==> src/rtl/slc3_stim_sequencer.sv <==
// Table-driven stimulus sequencer: replays programmed switch/button steps and checks observed channels.
// Define STIM_FAILIDX_EN to capture the index of the first failing step on first_fail.
module slc3_stim_sequencer #(
    parameter int unsigned SW_W   = 10,
    parameter int unsigned DEPTH  = 16,
    parameter int unsigned NCHK   = 4,
    parameter int unsigned DATA_W = 16,
    parameter int unsigned DLY_W  = 8,
    localparam int unsigned PTR_W  = $clog2(DEPTH),
    localparam int unsigned CS_W   = $clog2(NCHK),
    localparam int unsigned STEP_W = 3 + CS_W + 2 + SW_W + DLY_W + DATA_W
) (
    input  logic                     Clk,
    input  logic                     Reset_n,
    input  logic                     start,
    input  logic                     prog_we,
    input  logic [PTR_W-1:0]         prog_addr,
    input  logic [STEP_W-1:0]        prog_data,
    input  logic [NCHK*DATA_W-1:0]   obs,
    output logic [SW_W-1:0]          SW,
    output logic                     Run,
    output logic                     Continue,
    output logic                     busy,
    output logic                     done,
    output logic                     pass,
    output logic [7:0]               err_cnt,
    output logic [PTR_W:0]           first_fail
);

    // Step word layout, LSB first: expected, delay, sw, cont_n, run_n, chk_sel, chk_en, last, spare
    localparam int unsigned DLY_LSB  = DATA_W;
    localparam int unsigned SW_LSB   = DLY_LSB + DLY_W;
    localparam int unsigned CONT_BIT = SW_LSB + SW_W;
    localparam int unsigned RUN_BIT  = CONT_BIT + 1;
    localparam int unsigned SEL_LSB  = RUN_BIT + 1;
    localparam int unsigned CHK_BIT  = SEL_LSB + CS_W;
    localparam int unsigned LAST_BIT = CHK_BIT + 1;
    localparam int unsigned TAB_W    = STEP_W - 1;

    typedef enum logic [2:0] {S_IDLE, S_FETCH, S_WAIT, S_CHECK, S_DONE} state_t;
    state_t state_q, state_d;

    logic [TAB_W-1:0]  step_mem [DEPTH];
    logic [TAB_W-1:0]  cur;
    logic [DATA_W-1:0] obs_ch [NCHK];

    logic              cur_last, cur_chk, cur_run_n, cur_cont_n;
    logic [CS_W-1:0]   cur_sel;
    logic [SW_W-1:0]   cur_sw;
    logic [DLY_W-1:0]  cur_dly;
    logic [DATA_W-1:0] cur_exp;

    logic              in_run_c, start_acc_c, mismatch_c, unused_rsvd;
    logic [PTR_W-1:0]  ptr_q, ptr_d;
    logic [DLY_W-1:0]  dly_q, dly_d;
    logic [7:0]        err_q, err_d;
    logic [SW_W-1:0]   sw_q, sw_d;
    logic              run_q, run_d, cont_q, cont_d;
    logic              busy_q, busy_d, done_q, done_d, pass_q, pass_d;

    for (genvar k = 0; k < NCHK; k++) begin : g_obs
        assign obs_ch[k] = obs[k*DATA_W +: DATA_W];
    end

    assign unused_rsvd = prog_data[STEP_W-1];

    assign in_run_c    = (state_q == S_FETCH) || (state_q == S_WAIT) || (state_q == S_CHECK);
    assign start_acc_c = start && !in_run_c;

    assign cur        = step_mem[ptr_q];
    assign cur_last   = cur[LAST_BIT];
    assign cur_chk    = cur[CHK_BIT];
    assign cur_sel    = cur[SEL_LSB +: CS_W];
    assign cur_run_n  = cur[RUN_BIT];
    assign cur_cont_n = cur[CONT_BIT];
    assign cur_sw     = cur[SW_LSB +: SW_W];
    assign cur_dly    = cur[DLY_LSB +: DLY_W];
    assign cur_exp    = cur[0 +: DATA_W];

    // Table storage survives reset; writes are locked out while a table is running
    always_ff @(posedge Clk) begin
        if (prog_we && !in_run_c) begin
            step_mem[prog_addr] <= prog_data[TAB_W-1:0];
        end
    end

    always_ff @(posedge Clk or negedge Reset_n) begin
        if (!Reset_n) begin
            state_q <= S_IDLE;
        end else begin
            state_q <= state_d;
        end
    end

    always_comb begin
        state_d = state_q;
        unique case (state_q)
            S_IDLE, S_DONE: if (start) state_d = S_FETCH;
            S_FETCH:        state_d = (cur_dly != '0) ? S_WAIT : S_CHECK;
            S_WAIT:         if (dly_q == DLY_W'(1)) state_d = S_CHECK;
            S_CHECK:        state_d = (cur_last || ptr_q == PTR_W'(DEPTH - 1)) ? S_DONE : S_FETCH;
            default:        state_d = S_IDLE;
        endcase
    end

    always_comb begin
        ptr_d      = ptr_q;
        dly_d      = dly_q;
        err_d      = err_q;
        sw_d       = sw_q;
        run_d      = run_q;
        cont_d     = cont_q;
        mismatch_c = 1'b0;
        unique case (state_q)
            S_IDLE, S_DONE: begin
                if (start) begin
                    ptr_d = '0;
                    err_d = '0;
                end
            end
            S_FETCH: begin
                sw_d   = cur_sw;
                run_d  = cur_run_n;
                cont_d = cur_cont_n;
                dly_d  = cur_dly;
            end
            S_WAIT: dly_d = dly_q - DLY_W'(1);
            S_CHECK: begin
                mismatch_c = cur_chk && (obs_ch[cur_sel] != cur_exp);
                if (mismatch_c && err_q != 8'hFF) err_d = err_q + 8'd1;
                if (state_d == S_FETCH) ptr_d = ptr_q + PTR_W'(1);
            end
            default: ;
        endcase
        if (state_d == S_DONE) begin
            run_d  = 1'b1;
            cont_d = 1'b1;
        end
        busy_d = (state_d == S_FETCH) || (state_d == S_WAIT) || (state_d == S_CHECK);
        done_d = (state_d == S_DONE);
        pass_d = done_d && (err_d == '0);
    end

    always_ff @(posedge Clk or negedge Reset_n) begin
        if (!Reset_n) begin
            ptr_q  <= '0;
            dly_q  <= '0;
            err_q  <= '0;
            sw_q   <= '0;
            run_q  <= 1'b1;
            cont_q <= 1'b1;
            busy_q <= 1'b0;
            done_q <= 1'b0;
            pass_q <= 1'b0;
        end else begin
            ptr_q  <= ptr_d;
            dly_q  <= dly_d;
            err_q  <= err_d;
            sw_q   <= sw_d;
            run_q  <= run_d;
            cont_q <= cont_d;
            busy_q <= busy_d;
            done_q <= done_d;
            pass_q <= pass_d;
        end
    end

`ifdef STIM_FAILIDX_EN
    // All ones means no failure yet; ptr never reaches that value
    logic [PTR_W:0] ff_q;

    always_ff @(posedge Clk or negedge Reset_n) begin
        if (!Reset_n) begin
            ff_q <= '1;
        end else if (start_acc_c) begin
            ff_q <= '1;
        end else if (mismatch_c && (&ff_q)) begin
            ff_q <= {1'b0, ptr_q};
        end
    end

    assign first_fail = ff_q;
`else
    logic unused_start_acc;
    assign unused_start_acc = start_acc_c;
    assign first_fail       = '1;
`endif

    assign SW       = sw_q;
    assign Run      = run_q;
    assign Continue = cont_q;
    assign busy     = busy_q;
    assign done     = done_q;
    assign pass     = pass_q;
    assign err_cnt  = err_q;

endmodule
==> config.mk <==
export PLATFORM = ihp-sg13g2
export DESIGN_NAME = slc3_stim_sequencer
export DESIGN_NICKNAME = d
export VERILOG_FILES = /design/src/rtl/slc3_stim_sequencer.sv
export SDC_FILE = /design/constraint.sdc
export NUM_CORES = 1
export LEC_CHECK = 0
export BUFFER_PORTS_ARGS = -buffer_cell sg13g2_buf_2
export CAP_MARGIN = 20
export CORE_MARGIN = 20
export CORE_UTILIZATION = 55
export DETAILED_ROUTE_END_ITERATION = 10
export GPL_ROUTABILITY_DRIVEN = 0
export PLACE_DENSITY = 0.8
export SYNTH_ARGS = -nofsm -noshare
export SYNTH_HDL_FRONTEND = slang
export SYNTH_SLANG_ARGS = --single-unit
==> constraint.sdc <==
create_clock -name Clk -period 1.95 [get_ports Clk]
set_input_delay 0.0975 -clock Clk [delete_from_list [all_inputs] [get_ports Clk]]
set_output_delay 0.0975 -clock Clk [all_outputs]
set_load 0.02 [all_outputs]
==> ihp-sg13g2_excerpts/config.mk <==
# Excerpt of ihp-sg13g2/config.mk
# The design's config.mk overrides what is set with ?=.
export DONT_USE_CELLS += \
sg13g2_lgcp_1 \
sg13g2_sighold \
sg13g2_slgcp_1 \
sg13g2_dfrbp_2
export MIN_ROUTING_LAYER    ?= Metal2
export MAX_ROUTING_LAYER    ?= Metal5
==> ihp-sg13g2_excerpts/tech.lef <==
# Excerpt of ihp-sg13g2/lef/sg13g2_tech.lef
LAYER Metal1
  TYPE ROUTING ;
  DIRECTION HORIZONTAL ;
  PITCH 0.42 ;
  WIDTH 0.16 ;
END Metal1
LAYER Metal2
  TYPE ROUTING ;
  DIRECTION VERTICAL ;
  PITCH 0.48 ;
  WIDTH 0.20 ;
END Metal2
LAYER Metal3
  TYPE ROUTING ;
  DIRECTION HORIZONTAL ;
  PITCH 0.42 ;
  WIDTH 0.20 ;
END Metal3
LAYER Metal4
  TYPE ROUTING ;
  DIRECTION VERTICAL ;
  PITCH 0.48 ;
  WIDTH 0.20 ;
END Metal4
LAYER Metal5
  TYPE ROUTING ;
  DIRECTION HORIZONTAL ;
  PITCH 0.42 ;
  WIDTH 0.20 ;
END Metal5
# Excerpt of ihp-sg13g2/lef/sg13g2_stdcell.lef
SITE CoreSite
  CLASS CORE ;
  SIZE 0.48 BY 3.78 ;
END CoreSite
==> ihp-sg13g2_excerpts/setRC.tcl <==
# Excerpt of ihp-sg13g2/setRC.tcl
# Resistance in kohm and capacitance in pF, per um of wire. Final timing uses extracted values instead.
set_layer_rc -layer Metal2 -resistance 2.53519E-03 -capacitance 1.69121E-04
set_layer_rc -layer Metal3 -resistance 1.54329E-03 -capacitance 1.82832E-04
set_layer_rc -layer Metal4 -resistance 6.31424E-04 -capacitance 1.66454E-04
set_layer_rc -layer Metal5 -resistance 6.84051E-04 -capacitance 8.57431E-05
set_wire_rc -signal -resistance 2.07259E-03 -capacitance 1.73072E-04
set_wire_rc -clock -resistance 2.48603E-03 -capacitance 1.44812E-04
==> ihp-sg13g2_excerpts/cells.lib <==
/* Excerpt of the cell library that the flow read, with its values unchanged. Cells: for some kinds
   of gate, the type with the most total area after synthesis of the first run. Some cells of the
   worst setup path after synthesis of the first run are included. Some of that path's arcs have
   their delay table, with only the index points near the path's slews and loads. Of an arc's
   conditions, only those that set its delay on the path are kept. Everything else is left out. */
/* ihp-sg13g2/lib/sg13g2_stdcell_typ_1p20V_25C.lib */
library (sg13g2_stdcell_typ_1p20V_25C) {
  delay_model : table_lookup;
  capacitive_load_unit (1,pf);
  leakage_power_unit : "1pW";
  time_unit : "1ns";
  voltage_unit : "1V";
  nom_temperature : 25;
  nom_voltage : 1.2;
  operating_conditions (sg13g2_stdcell_typ_1p20V_25C) {
    process : 1;
    temperature : 25;
    voltage : 1.2;
  }
  lu_table_template (TIMING_DELAY_7x7ds1) {
    variable_1 : input_net_transition;
    variable_2 : total_output_net_capacitance;
  }
  cell (sg13g2_and3_2) {
    area : 12.7008;
    pin (X) {
      direction : "output";
      function : "(A*B*C)";
      timing () {
        related_pin : "B";
        timing_sense : positive_unate;
        timing_type : combinational;
        cell_rise (TIMING_DELAY_7x7ds1) {
          index_1 ("0.0186, 0.0966, 0.174");
          index_2 ("0.001, 0.0468");
          values ( \
            "0.121094, 0.210044", \
            "0.153584, 0.242931", \
            "0.179479, 0.270298" \
          );
        }
      }
    }
    pin (A) {
      direction : "input";
      capacitance : 0.00255446;
      rise_capacitance : 0.00255073;
      fall_capacitance : 0.00255819;
    }
    pin (B) {
      direction : "input";
      capacitance : 0.00252396;
      rise_capacitance : 0.00257083;
      fall_capacitance : 0.00247709;
    }
    pin (C) {
      direction : "input";
      capacitance : 0.00252784;
      rise_capacitance : 0.00258596;
      fall_capacitance : 0.00246972;
    }
  }
  cell (sg13g2_buf_1) {
    area : 7.2576;
    cell_leakage_power : 110.317;
    pin (X) {
      direction : "output";
      function : "A";
    }
    pin (A) {
      direction : "input";
      capacitance : 0.00226339;
      rise_capacitance : 0.00229273;
      fall_capacitance : 0.00223405;
    }
  }
  cell (sg13g2_buf_16) {
    area : 45.36;
    pin (X) {
      direction : "output";
      function : "A";
      timing () {
        related_pin : "A";
        timing_sense : positive_unate;
        timing_type : combinational;
        cell_rise (TIMING_DELAY_7x7ds1) {
          index_1 ("0.0186, 0.0966, 0.174");
          index_2 ("0.001, 0.3744, 0.624");
          values ( \
            "0.0559696, 0.129942, 0.174003", \
            "0.09361, 0.168776, 0.212744", \
            "0.118026, 0.195208, 0.238981" \
          );
        }
      }
    }
    pin (A) {
      direction : "input";
      capacitance : 0.0170499;
      rise_capacitance : 0.0173358;
      fall_capacitance : 0.016764;
    }
  }
  cell (sg13g2_buf_8) {
    area : 23.5872;
    pin (X) {
      direction : "output";
      function : "A";
      timing () {
        related_pin : "A";
        timing_sense : positive_unate;
        timing_type : combinational;
        cell_rise (TIMING_DELAY_7x7ds1) {
          index_1 ("0.0186, 0.0966, 0.174");
          index_2 ("0.001, 0.1872");
          values ( \
            "0.0558704, 0.128711", \
            "0.0936785, 0.167695", \
            "0.118276, 0.194256" \
          );
        }
      }
    }
    pin (A) {
      direction : "input";
      capacitance : 0.00856578;
      rise_capacitance : 0.00870885;
      fall_capacitance : 0.00842272;
    }
  }
  cell (sg13g2_dfrbpq_1) {
    area : 48.9888;
    cell_leakage_power : 510.516;
    pin (Q) {
      direction : "output";
      function : "IQ";
      timing () {
        related_pin : "CLK";
        timing_sense : non_unate;
        timing_type : rising_edge;
        cell_rise (TIMING_DELAY_7x7ds1) {
          index_1 ("0.0186, 0.0966");
          index_2 ("0.001, 0.0234");
          values ( \
            "0.156312, 0.221556", \
            "0.193883, 0.259702" \
          );
        }
      }
    }
    pin (CLK) {
      direction : "input";
      capacitance : 0.00276968;
      rise_capacitance : 0.00296935;
      fall_capacitance : 0.00253673;
    }
    pin (D) {
      direction : "input";
      capacitance : 0.00141962;
      rise_capacitance : 0.00140953;
      fall_capacitance : 0.00142972;
    }
    pin (RESET_B) {
      direction : "input";
      capacitance : 0.00508666;
      rise_capacitance : 0.00509659;
      fall_capacitance : 0.00507838;
    }
    ff (IQ,IQN) {
      clear : "RESET_B'";
      clocked_on : "CLK";
      next_state : "D";
    }
  }
  cell (sg13g2_mux2_1) {
    area : 18.144;
    cell_leakage_power : 246.339;
    pin (X) {
      direction : "output";
      function : "(!S*A0)+(S*A1)";
      timing () {
        related_pin : "S";
        timing_sense : negative_unate;
        timing_type : combinational;
        when : "(A0 * !A1)";
        cell_rise (TIMING_DELAY_7x7ds1) {
          index_1 ("0.0186, 0.0966");
          index_2 ("0.001, 0.0234, 0.039");
          values ( \
            "0.115562, 0.184804, 0.228487", \
            "0.148863, 0.218209, 0.261906" \
          );
        }
      }
    }
    pin (A0) {
      direction : "input";
      capacitance : 0.00278055;
      rise_capacitance : 0.00282301;
      fall_capacitance : 0.00273808;
    }
    pin (A1) {
      direction : "input";
      capacitance : 0.00288461;
      rise_capacitance : 0.0029269;
      fall_capacitance : 0.00284232;
    }
    pin (S) {
      direction : "input";
      capacitance : 0.00505031;
      rise_capacitance : 0.00509659;
      fall_capacitance : 0.00500403;
    }
  }
  cell (sg13g2_nand4_1) {
    area : 10.8864;
    pin (Y) {
      direction : "output";
      function : "!(A*B*C*D)";
      timing () {
        related_pin : "D";
        timing_sense : negative_unate;
        timing_type : combinational;
        cell_fall (TIMING_DELAY_7x7ds1) {
          index_1 ("0.0186, 0.0966");
          index_2 ("0.001, 0.0234");
          values ( \
            "0.0829563, 0.26089", \
            "0.108794, 0.289985" \
          );
        }
      }
    }
    pin (A) {
      direction : "input";
      capacitance : 0.00287103;
      rise_capacitance : 0.00290247;
      fall_capacitance : 0.00283958;
    }
    pin (B) {
      direction : "input";
      capacitance : 0.00301034;
      rise_capacitance : 0.00310698;
      fall_capacitance : 0.00291369;
    }
    pin (C) {
      direction : "input";
      capacitance : 0.00302907;
      rise_capacitance : 0.00313842;
      fall_capacitance : 0.00291972;
    }
    pin (D) {
      direction : "input";
      capacitance : 0.00299934;
      rise_capacitance : 0.00312127;
      fall_capacitance : 0.00287742;
    }
  }
  cell (sg13g2_nor4_2) {
    area : 21.7728;
    pin (Y) {
      direction : "output";
      function : "!(A+B+C+D)";
      timing () {
        related_pin : "A";
        timing_sense : negative_unate;
        timing_type : combinational;
        cell_rise (TIMING_DELAY_7x7ds1) {
          index_1 ("0.0186, 0.0966, 0.174, 0.3294");
          index_2 ("0.001, 0.0468");
          values ( \
            "0.111204, 0.386114", \
            "0.13666, 0.41212", \
            "0.153314, 0.431654", \
            "0.175937, 0.465974" \
          );
        }
      }
    }
    pin (A) {
      direction : "input";
      capacitance : 0.00575888;
      rise_capacitance : 0.00569235;
      fall_capacitance : 0.0058254;
    }
    pin (B) {
      direction : "input";
      capacitance : 0.00571716;
      rise_capacitance : 0.00569981;
      fall_capacitance : 0.0057345;
    }
    pin (C) {
      direction : "input";
      capacitance : 0.00567206;
      rise_capacitance : 0.00570015;
      fall_capacitance : 0.00564397;
    }
    pin (D) {
      direction : "input";
      capacitance : 0.00553397;
      rise_capacitance : 0.00571868;
      fall_capacitance : 0.00534926;
    }
  }
}
Cells and area after synthesis of the first run, for the excerpt's cell types

Instances and area:

| cell             | number | total area (sq um) |
|---|---|---|
| dfrbpq_1         | 676    | 33116.4 |
| mux2_1           | 719    | 13045.5 |
| buf_1            | 188    | 1364.4 |
| buf_8            | 14     | 330.2 |
| buf_16           | 4      | 181.4 |
| nor4_2           | 4      | 87.1 |
| nand4_1          | 5      | 54.4 |
| and3_2           | 1      | 12.7 |
| other types (29) | 529    | 10459.4 |
| total            | 2140   | 58651.7 |

Slew, load and delay along the worst setup path after synthesis of the first run

OpenSTA, ideal clock, no wires.

Path kind: register -> register
Launch clock arrival: 0.0000 ns

Arc by arc:

| cell     | timing arc | edges        | input slew (ns) | fanout | load capacitance (pF) | cell delay (ns) |
|---|---|---|---|---|---|---|
| dfrbpq_1 | CLK to Q   | rise to rise | 0.0000          | 2      | 0.0224                | 0.2096 |
| buf_16   | A to X     | rise to rise | 0.0994          | 10     | 0.0497                | 0.1043 |
| mux2_1   | S to X     | rise to fall | 0.0298          | 1      | 0.0028                | 0.1487 |
| mux4_1   | A3 to X    | fall to fall | 0.0348          | 1      | 0.0036                | 0.1872 |
| buf_4    | A to X     | fall to fall | 0.0402          | 3      | 0.0245                | 0.0892 |
| mux2_1   | A0 to X    | fall to fall | 0.0341          | 1      | 0.0036                | 0.1120 |
| buf_4    | A to X     | fall to fall | 0.0369          | 3      | 0.0160                | 0.0817 |
| buf_8    | A to X     | fall to fall | 0.0279          | 10     | 0.0476                | 0.0839 |
| and4_1   | A to X     | fall to fall | 0.0335          | 1      | 0.0057                | 0.0825 |
| nor4_2   | B to Y     | fall to rise | 0.0330          | 1      | 0.0031                | 0.1238 |
| nand4_1  | D to Y     | rise to fall | 0.0939          | 1      | 0.0058                | 0.1469 |
| nor4_2   | A to Y     | fall to rise | 0.1039          | 2      | 0.0057                | 0.1664 |
| and3_2   | B to X     | rise to rise | 0.1129          | 1      | 0.0087                | 0.1741 |
| buf_8    | A to X     | rise to rise | 0.0459          | 6      | 0.0321                | 0.0814 |
| nor4_2   | C to Y     | rise to fall | 0.0306          | 1      | 0.0050                | 0.0368 |
| mux2_1   | S to X     | fall to rise | 0.0411          | 1      | 0.0014                | 0.1264 |

Arrival: 1.9550 ns
Required time: 1.8319 ns
Path slack: -0.1231 ns

==> results.yml, run 1 <==
timing:
  tightest_slew_ns: 0.484
  grt_setup_unrepaired: "yes"
  setup_viol: 9
  fin_crit_ns: 2.32
  setup_ws_ns: -0.372
  period_share: 1.19
  drv_fanout: 1
  relSlewSlack: 0.807
  hold_viol_final: 0
  fmax_ghz: 0.431
  maxSlewViolCount: 0
  finClkSkew_ns: 0.00728
die:
  coreArea_um2: 105000
  dieWidth_um: 367
  taps: 0
  fp.dieH_um: 367
  die_area_um2: 134000
  rows: 85
  start_util: 0.559
  boundaryPins: 141
setup_path:
  cp_top_family: "simple AND/OR/NAND/NOR gates"
  slowest_stage: "and3_2"
  reg2reg_slack_ns: -0.37
  cp_data_arrival_time_ns: 2.52
  crit_chain: "buf_8 > buf_1 > buf_2 > nor2b_1 > buf_8 > buf_1 > a22oi_1 > buf_4 > nand2_1 > buf_1 > or3_1 > nand4_1 > nor4_2 > and3_2 > o21ai_1 > a221oi_1"
  cp.buffers_inverters: 7
  startpoint_type: "flip-flop"
  slowest_delay_ns: 0.26
  critPathKind: "flip-flop to flip-flop"
  crit_top_cell: "buf_1"
  path_max_fanout: 7
  worst_setup_path_end_kind: "flip-flop"
  cp_data_required_time_ns: 2.15
layout:
  syn_to_final_growth_pct: 22.8
  nets: 3346
  drive_gt1_frac: 0.132
  regArea_um2: 33100
  fin_cells: 3243
  fillers: 4219
  multiInputGateArea_um2: 23000
  num_antenna_cells: 0
  final_area_um2: 72000
global_routing:
  busiest_layer: "Metal2"
  grt_usage: 0.110
  use_metal2: 0.268
  use_metal4: 0.00151
  grt_pass1_vias: 21800
  grt_pass1_wl_mm: 171
  grt_max_degree: 17
  grt_antenna_before_repair: 0
  grtUsagemetal3: 0.181
  grt_overflow_total: 0
route:
  drtIter0Drc: 882
  vias: 20000
  routed_wirelength_mm: 115
  wl_metal3_mm: 51.8
  ant_nets: 0
  route.detailed.drc: 0
  metal2Wirelength_mm: 61.8
  via_per_inst: 6.17
  drtPass1Iterations: 4
  metal4WireLength_mm: 1.75
  wire_per_inst_um: 35.6
worst_hold_path:
  hold_class: "input pin to flip-flop"
placed_design:
  dp_slack_ns: -0.492
  place_inst: 3087
  place_area_um2: 66000
  io_buffer_count: 134
  dp_hpwl_mm: 85.7
cts:
  cts_tree: "done"
  clock_tree.buffer_depth: 3
  clkLatencyLatePin_ns: 0.34
  cts_htree_levels: 4
  clock_sinks: 676
  clock-root-buffer: "buf_16"
  numCtsBuffers: 102
  cts.reportedPaths.clkPinSlew_ns: 0.02
yosys:
  synth-seq-cells: 676
  ys_types: 37
  synth_ff_type: "dfrbpq_1"
  synth_seq_area_share: 0.565
  synth_area_per_cell_um2: 27.4
  synth_cells: 2140
  syn_area_um2: 58700
  ys_warn_count: 1
power_and_ir_drop:
  p_per_area_nw_per_um2: 802
  vdd_drop_max_mv: 15.8
  power.total_w: 0.0578
  leakage_nw: 2650
flow_run:
  maxCapViolations: 0
run_status:
  run_status: "finished, violations left"
  violations: "fanout limit, setup timing"
==> routing by layer <==
metal   vias up  part of all wire
Metal2     9604              0.54
Metal3      274              0.45
Metal1    10100                 -
Metal4        0             0.015
Metal5        -                 0
==> registers in the layout (all words and copies together), names as in the netlist <==
register / flops
Continue: 1
dly_q: 8
busy: 1
Run: 1
err_cnt: 8
done: 1
pass: 1
ptr_q: 4
state_q: 2
step_mem: 639
SW: 10
==> worst paths after layout <==
| kind | end | start | cells past startpoint |
|---|---|---|---|
| min in group asynchronous | SW[6]$_DFFE_PN0P_ | Reset_n | 2 |
| worst min register to register | SW[7]$_DFFE_PN0P_ | SW[7]$_DFFE_PN0P_ | 1 |
| worst max-delay path | pass$_DFF_PN0_ | ptr_q[3]$_DFFE_PN0P_ | 16 |
| max in group asynchronous | ptr_q[0]$_DFFE_PN0P_ | Reset_n | 4 |
| worst max register to register | pass$_DFF_PN0_ | ptr_q[3]$_DFFE_PN0P_ | 16 |
| worst min-delay path | done$_DFF_PN0_ | start | 4 |
==> power breakdown <==
part           total, W  switching [W]  internal (W)
combinational    0.0146        0.00521       0.00935
clock            0.0126        0.00416       0.00841
sequential       0.0306        0.00245        0.0282
==> timing repair <==
item / in CTS / in global routing
setup endpoints to repair: 28 / 60
pin swaps: 10 / 12
setup buffers: 4 / 2
cloned: 0 / 0
hold endpoints to repair: 102 / 0
hold buffers: 36 / 0
resized for setup: 37 / 20
==> area by class of cell <==
cell class | instances | area share
inverters | 27 | 0.00204
multi-input cells | 1185 | 0.319
clock inverters | 1 | 0.000151
flip-flops and latches | 676 | 0.460
repair buffers | 597 | 0.0827
clock buffers | 113 | 0.0712
tie cells | 644 | 0.0649
==> cell families (layout without fill, tap and decap cells) <==
group / after synthesis / in the layout / synth area share
AO/OA/AOI/OAI: 55 / 55 / 0.00992
XOR/XNOR: 13 / 13 / 0.00322
buffers and inverters: 278 / 738 / 0.0439
flip-flops: 676 / 676 / 0.565
multiplexers: 909 / 909 / 0.346
other: 1 / 644 / 0.000124
AND/OR/NAND/NOR: 208 / 208 / 0.0324
==> metrics by stage <==
stage	TNS, ns	utilization	hold WS (ns)
2_1_floorplan	-0.392	-	0.195
3_3_place_gp	-7.25	0.629	0.299
3_5_place_dp	-8.52	0.629	0.303
4_1_cts	-3.18	0.685	0.0582
5_1_grt	-4.38	0.687	0.0609
6_report	-3.13	0.687	0.131
==> Yosys cell counts, types with 5 or more instances <==
cell type  number  area (µm²)
inv_1          27         147
a21oi_1        11        99.8
buf_4          26         377
buf_8          14         330
nand3_1        23         209
a221oi_1        5        72.6
or2_1           5        45.4
nor3_1          7        63.5
nor2_1         31         225
a21o_1          7        88.9
buf_1         188        1360
nor2b_1        16         145
mux4_1        190        7240
o21ai_1        15         136
and2_1         16         145
nand4_1         5        54.4
buf_2          19         172
xnor2_1         9         131
nand2_1        50         363
or3_1           6        76.2
dfrbpq_1      676       33100
a22oi_1        17         184
nand2b_1       27         245
mux2_1        719       13000
==> tightest hold or removal path, cell delays in order <==
cell and delay, ns:
buf_2 0.09, nand3b_1 0.08, o21ai_1 0.06, buf_1 0.10
==> cell usage in the layout (no fill, tap or decap), types with 23 or more instances in the layout <==
| master | count |
|---|---|
| buf_1 | 262 |
| buf_16 | 116 |
| buf_2 | 227 |
| buf_4 | 39 |
| buf_8 | 30 |
| dfrbpq_1 | 674 |
| dlygate4sd3_1 | 36 |
| inv_1 | 27 |
| mux2_1 | 718 |
| mux4_1 | 190 |
| nand2_1 | 49 |
| nand2b_1 | 27 |
| nand3_1 | 23 |
| nor2_1 | 31 |
| tiehi | 644 |
No activity file was read; power rests on OpenSTA's default activity.
==> run 2, diff against run 1 <==
- ABC_CLOCK_PERIOD_IN_PS: default -> 1950
- PLACE_DENSITY: 0.8 -> 0.81
==> run 2 against run 1 <==
Against the previous run:
- the flow still finishes with violations (fanout limit, setup timing)
- sequential power about the same
- cell area about the same
- global-route usage up 0.13 points
- sequential share of layout area about the same
- clock-buffer cell count unchanged
- worst setup slack worse by 0.035 ns
- critical path type unchanged
- largest cell class unchanged
==> results.yml, run 2 (synthesis gave the netlist of run 1 again) <==
setup_path:
  cp_data_arrival_time_ns: 2.57
  crit_start: "ptr_q[3]$_DFFE_PN0P_"
  cp_top_family: "simple AND/OR/NAND/NOR gates"
  crit_chain: "buf_8 > mux2_1 > mux4_1 > buf_8 > buf_8 > mux2_1 > or3_1 > a22oi_1 > nand4_1 > a221oi_1 > nand3_1 > buf_4 > o21ai_1 > a221oi_1"
  cp.buffers_inverters: 4
  startpoint_type: "flip-flop"
  slowest_delay_ns: 0.24
  r2r_start: "ptr_q[3]$_DFFE_PN0P_"
  path_max_fanout: 8
  critPathKind: "flip-flop to flip-flop"
  crit_top_cell: "buf_8"
  cp_num_cells: 14
  slowest_stage: "a221oi_1"
  worst_setup_path_end_kind: "flip-flop"
  cp_data_required_time_ns: 2.17
  reg2reg_depth: 14
layout:
  final_area_um2: 72000
  nets: 3338
  largest-register: "step_mem"
  final_cell_mix: "mux2_1 (718), dfrbpq_1 (674), tiehi (644)"
  final_common_cell: "mux2_1"
  num_antenna_cells: 0
  syn_to_final_growth_pct: 22.7
  largest_register_ffs: 639
  drive_gt1_frac: 0.131
die:
  rows: 85
  taps: 0
  boundaryPins: 141
  fp.dieH_um: 367
  start_util: 0.559
  coreArea_um2: 105000
  dieWidth_um: 367
  die_area_um2: 134000
timing:
  relSlewSlack: 0.825
  finClkSkew_ns: 0.0102
  tightest_slew_ns: 0.440
  maxSlewViolCount: 0
  period_share: 1.21
  setup_ws_ns: -0.407
  drv_fanout: 1
  fmax_ghz: 0.424
  grt_setup_unrepaired: "yes"
  hold_viol_final: 0
  setup_viol: 9
  fin_crit_ns: 2.36
route:
  wire_per_inst_um: 36.0
  vias: 20100
  ant_nets: 0
  routed_wirelength_mm: 117
  drtIter0Drc: 961
  route.detailed.drc: 0
  via_per_inst: 6.20
  drtPass1Iterations: 5
global_routing:
  grt_pass1_wl_mm: 173
  grt_pass1_vias: 21800
  grt_overflow_total: 0
  grt_usage: 0.112
  grt_antenna_before_repair: 0
  grt_max_degree: 17
cts:
  clock_sinks: 676
  cts_tree: "done"
  clkLatencyLatePin_ns: 0.35
  cts_htree_levels: 4
  numCtsBuffers: 102
  clock_tree.buffer_depth: 3
  cts.reportedPaths.clkPinSlew_ns: 0.02
  clock-root-buffer: "buf_16"
placed_design:
  dp_slack_ns: -0.390
  io_buffer_count: 134
  place_area_um2: 66000
  dp_hpwl_mm: 86.2
flow_run:
  maxCapViolations: 0
run_status:
  violations: "fanout limit, setup timing"
  run_status: "finished, violations left"
worst_hold_path:
  min_from: "prog_data[27]"
  hold_class: "input pin to flip-flop"
  hold_path_depth: 3
power_and_ir_drop:
  p_per_area_nw_per_um2: 801
  leakage_nw: 2660
  vdd_drop_max_mv: 17.7
==> run 2: cell types whose count changed in the layout (fill, tap and decap cells not counted), sizes merged <==
cell and change:
buf -9, dlygate4sd3 +1
==> run 2: cell type report <==
cell class	count	area, µm²
Clock buffer	113	5130
Inverter	27	147
Timing Repair Buffer	589	5920
Clock inverter	1	10.9
Fill cell	4199	32900
Tie cell	644	4670
Multi-Input combinational cell	1185	23000
Sequential cell	676	33100
==> run 2: through the flow <==
step	std cells	total power, W	hold slack (ns)	utilization	TNS (ns)
2_1_floorplan	2783	0.0409	0.195	-	-0.392
3_3_place_gp	3078	0.0440	0.301	0.629	-6.49
3_5_place_dp	3078	0.0446	0.302	0.629	-7.17
4_1_cts	3234	0.0575	0.0373	0.685	-2.83
5_1_grt	3235	0.0595	0.0471	0.686	-4.27
6_report	3235	0.0577	0.114	0.686	-3.22
==> run 2: what timing repair did <==
| action | in CTS | in global routing |
|---|---|---|
| endpoints found under the setup margin | 31 | 51 |
| resized for setup | 27 | 18 |
| pin swaps | 10 | 12 |
| setup buffers | 5 | 1 |
| hold buffers | 37 | 0 |
| hold endpoints to repair | 99 | 0 |
==> run 2: worst paths after layout <==
| path | endpoint | slack [ns] |
|---|---|---|
| worst max-delay path | pass$_DFF_PN0_ | -0.41 |
| worst min-delay path | step_mem[8][27]$_DFFE_PP_ | 0.11 |
| worst max register to register | pass$_DFF_PN0_ | -0.41 |
| worst min register to register | SW[1]$_DFFE_PN0P_ | 0.31 |
| max in group asynchronous | dly_q[5]$_DFFE_PN0P_ | 0.93 |
| min in group asynchronous | err_cnt[7]$_DFF_PN0_ | 0.35 |
==> run 2: worst register-to-register path: cells and delay by family, from the launching register on <==
family / cells / stage delay (ns)
AO/OA/AOI/OAI: 4 / 0.56
buffers and inverters: 4 / 0.41
AND/OR/NAND/NOR: 3 / 0.56
multiplexers: 3 / 0.52
flip-flops: 1 / 0.19
==> run 2: report_power, final <==
part	switching, W	internal, W
clock	0.00416	0.00841
sequential	0.00249	0.0282
combinational	0.00521	0.00923
==> run 2: layer usage <==
| layer | wire length, µm | vias to the layer above | global-route usage |
|---|---|---|---|
| Metal5 | 1 | - | 0 |
| Metal4 | 2580 | 2 | 0.00371 |
| Metal1 | - | 10100 | - |
| Metal2 | 62700 | 9608 | 0.274 |
| Metal3 | 51200 | 341 | 0.179 |
==> run 3, diff against run 2 <==
- PLACE_DENSITY: 0.81 -> 0.79
==> run 3 against run 2 <==
Against the previous run:
- the run still ends with fanout limit, setup timing unresolved
- worst hold slack gained 0.015 ns
- fmax increased by 2.5%
- first-iteration DRC count fell by 10%
- combinational power barely moved
- largest cell class unchanged
- largest power group unchanged
- highest routed layer unchanged
==> results.yml, run 3 (synthesis gave the netlist of run 1 again) <==
timing:
  finClkSkew_ns: 0.00851
  relSlewSlack: 0.816
  fin_crit_ns: 2.30
  fmax_ghz: 0.435
  grt_setup_unrepaired: "yes"
  setup_ws_ns: -0.349
  setup_viol: 9
  tightest_slew_ns: 0.461
  drv_fanout: 1
  maxSlewViolCount: 0
  period_share: 1.18
  fin_setup_tns_ns: -3.07
  hold_viol_final: 0
power_and_ir_drop:
  pwr-share-clk: 0.219
  comb_power_share: 0.248
  switchingPower_w: 0.0118
  leakage_nw: 2660
  vdd_drop_max_mv: 14.6
  intPower_w: 0.0458
  p_per_area_nw_per_um2: 804
  sw_frac_of_total: 0.205
  seq_power_share: 0.533
route:
  via_per_inst: 6.16
  ant_nets: 0
  vias: 19800
  route.detailed.drc: 0
  routed_wirelength_mm: 115
  drtPass1Iterations: 4
  drtIter0Drc: 862
  wire_per_inst_um: 36.0
setup_path:
  reg2reg_slack_ns: -0.35
  crit_top_cell: "buf_8"
  slowest_delay_ns: 0.25
  cp_data_arrival_time_ns: 2.53
  reg2reg_depth: 14
  cp_data_required_time_ns: 2.18
  startpoint_type: "flip-flop"
  critPathKind: "flip-flop to flip-flop"
  cp.buffers_inverters: 4
  slowest_stage: "and3_2"
  r2r-end: "err_cnt[3]$_DFF_PN0_"
  crit_chain: "buf_8 > mux2_1 > mux4_1 > buf_8 > mux2_2 > buf_8 > buf_1 > and4_1 > nor4_2 > nand4_1 > nor4_2 > and3_2 > nor3_2 > mux2_1"
  worst_setup_path_end_kind: "flip-flop"
  path_max_fanout: 8
  cp_top_family: "simple AND/OR/NAND/NOR gates"
  r2r_start: "ptr_q[3]$_DFFE_PN0P_"
die:
  fp.dieH_um: 367
  dieWidth_um: 367
  coreArea_um2: 105000
  boundaryPins: 141
  rows: 85
  taps: 0
  die_area_um2: 134000
  start_util: 0.559
cts:
  numCtsBuffers: 102
  clkLatencyLatePin_ns: 0.35
  cts_htree_levels: 4
  clock_sinks: 676
  clock_tree.buffer_depth: 3
  cts_tree: "done"
  cts.reportedPaths.clkPinSlew_ns: 0.03
  clock-root-buffer: "buf_16"
worst_hold_path:
  hold_class: "input pin to asynchronous set/reset pin"
placed_design:
  dp_hpwl_mm: 86.1
  dp_slack_ns: -0.416
  place_inst: 3049
  place_area_um2: 65700
  io_buffer_count: 134
layout:
  final_cell_mix: "mux2_1 (718), dfrbpq_1 (675), tiehi (644)"
  fin_cells: 3207
  num_antenna_cells: 0
  nets: 3310
  drive_gt1_frac: 0.131
  syn_to_final_growth_pct: 22.1
  largest_register_ffs: 639
  fillers: 4280
  multiInputGateArea_um2: 23000
  regArea_um2: 33100
  final_common_cell: "mux2_1"
  final_util: 0.683
  largest-register: "step_mem"
  final_area_um2: 71600
run_status:
  run_status: "finished, violations left"
  violations: "fanout limit, setup timing"
global_routing:
  grt_max_degree: 17
  grt_overflow_total: 0
  grt_antenna_before_repair: 1
  grt_usage: 0.111
  grt_pass1_vias: 21900
  grt_pass1_wl_mm: 172
flow_run:
  maxCapViolations: 0
[run 3: cell types whose count changed in the layout (fill, tap and decap cells not counted), moves of 2 or more]
| cell | delta |
|---|---|
| nor2_1 | -2 |
| nand2_2 | +3 |
| buf_1 | -21 |
| buf_4 | +5 |
| nand2_1 | -3 |
| nor2_2 | +2 |
| buf_2 | -3 |
| buf_8 | -9 |
[run 3: how the worst max path moves through the flow]
stage	startpoint	slack (ns)	cells after the start	to
2_1_floorplan	ptr_q[2]$_DFFE_PN0P_	-0.06	14	err_cnt[5]$_DFF_PN0_
3_3_place_gp	ptr_q[3]$_DFFE_PN0P_	-0.45	13	pass$_DFF_PN0_
3_5_place_dp	ptr_q[1]$_DFFE_PN0P_	-0.42	12	ptr_q[2]$_DFFE_PN0P_
4_1_cts	ptr_q[3]$_DFFE_PN0P_	-0.36	14	err_cnt[4]$_DFF_PN0_
5_1_grt	ptr_q[3]$_DFFE_PN0P_	-0.47	15	err_cnt[4]$_DFF_PN0_
6_report	ptr_q[3]$_DFFE_PN0P_	-0.35	14	err_cnt[3]$_DFF_PN0_
[run 3: power groups by stage]
stage | Combinational [W] | Clock [W] | Sequential [W]
4_1_cts | 0.0142 | 0.0126 | 0.0307
2_1_floorplan | 0.0112 | 0 | 0.0297
6_report | 0.0143 | 0.0126 | 0.0307
3_3_place_gp | 0.0135 | 0 | 0.0305
3_5_place_dp | 0.0139 | 0 | 0.0308
5_1_grt | 0.0152 | 0.0131 | 0.0311
[run 3: repair_timing]
action	CTS	global route
endpoints found under the hold margin	104	0
pin swaps	14	7
gates cloned	0	0
hold buffers	38	0
setup buffers	2	4
resized for setup	37	15
setup endpoints to repair	32	20
[run 3: metrics by stage]
stage | hold WS [ns] | total power, W
after floorplan | 0.195 | 0.0409
after global placement | 0.294 | 0.0439
after detailed placement | 0.298 | 0.0446
after CTS | 0.0771 | 0.0574
after global routing | 0.0720 | 0.0594
final | 0.129 | 0.0576
[run 3: per-layer routing]
metal,routed length [µm],up-vias,track usage
Metal5,27,-,0
Metal2,61200,9457,0.264
Metal3,52600,256,0.186
Metal1,-,10000,-
Metal4,1530,4,0.000566
[run 3: cell type report]
cell class | count | share of cell area
timing repair buffer | 561 | 0.0778
tie | 644 | 0.0652
clock buffer | 113 | 0.0716
inverter | 27 | 0.00205
multi-input combinational | 1185 | 0.321
clock inverter | 1 | 0.000152
sequential | 676 | 0.462
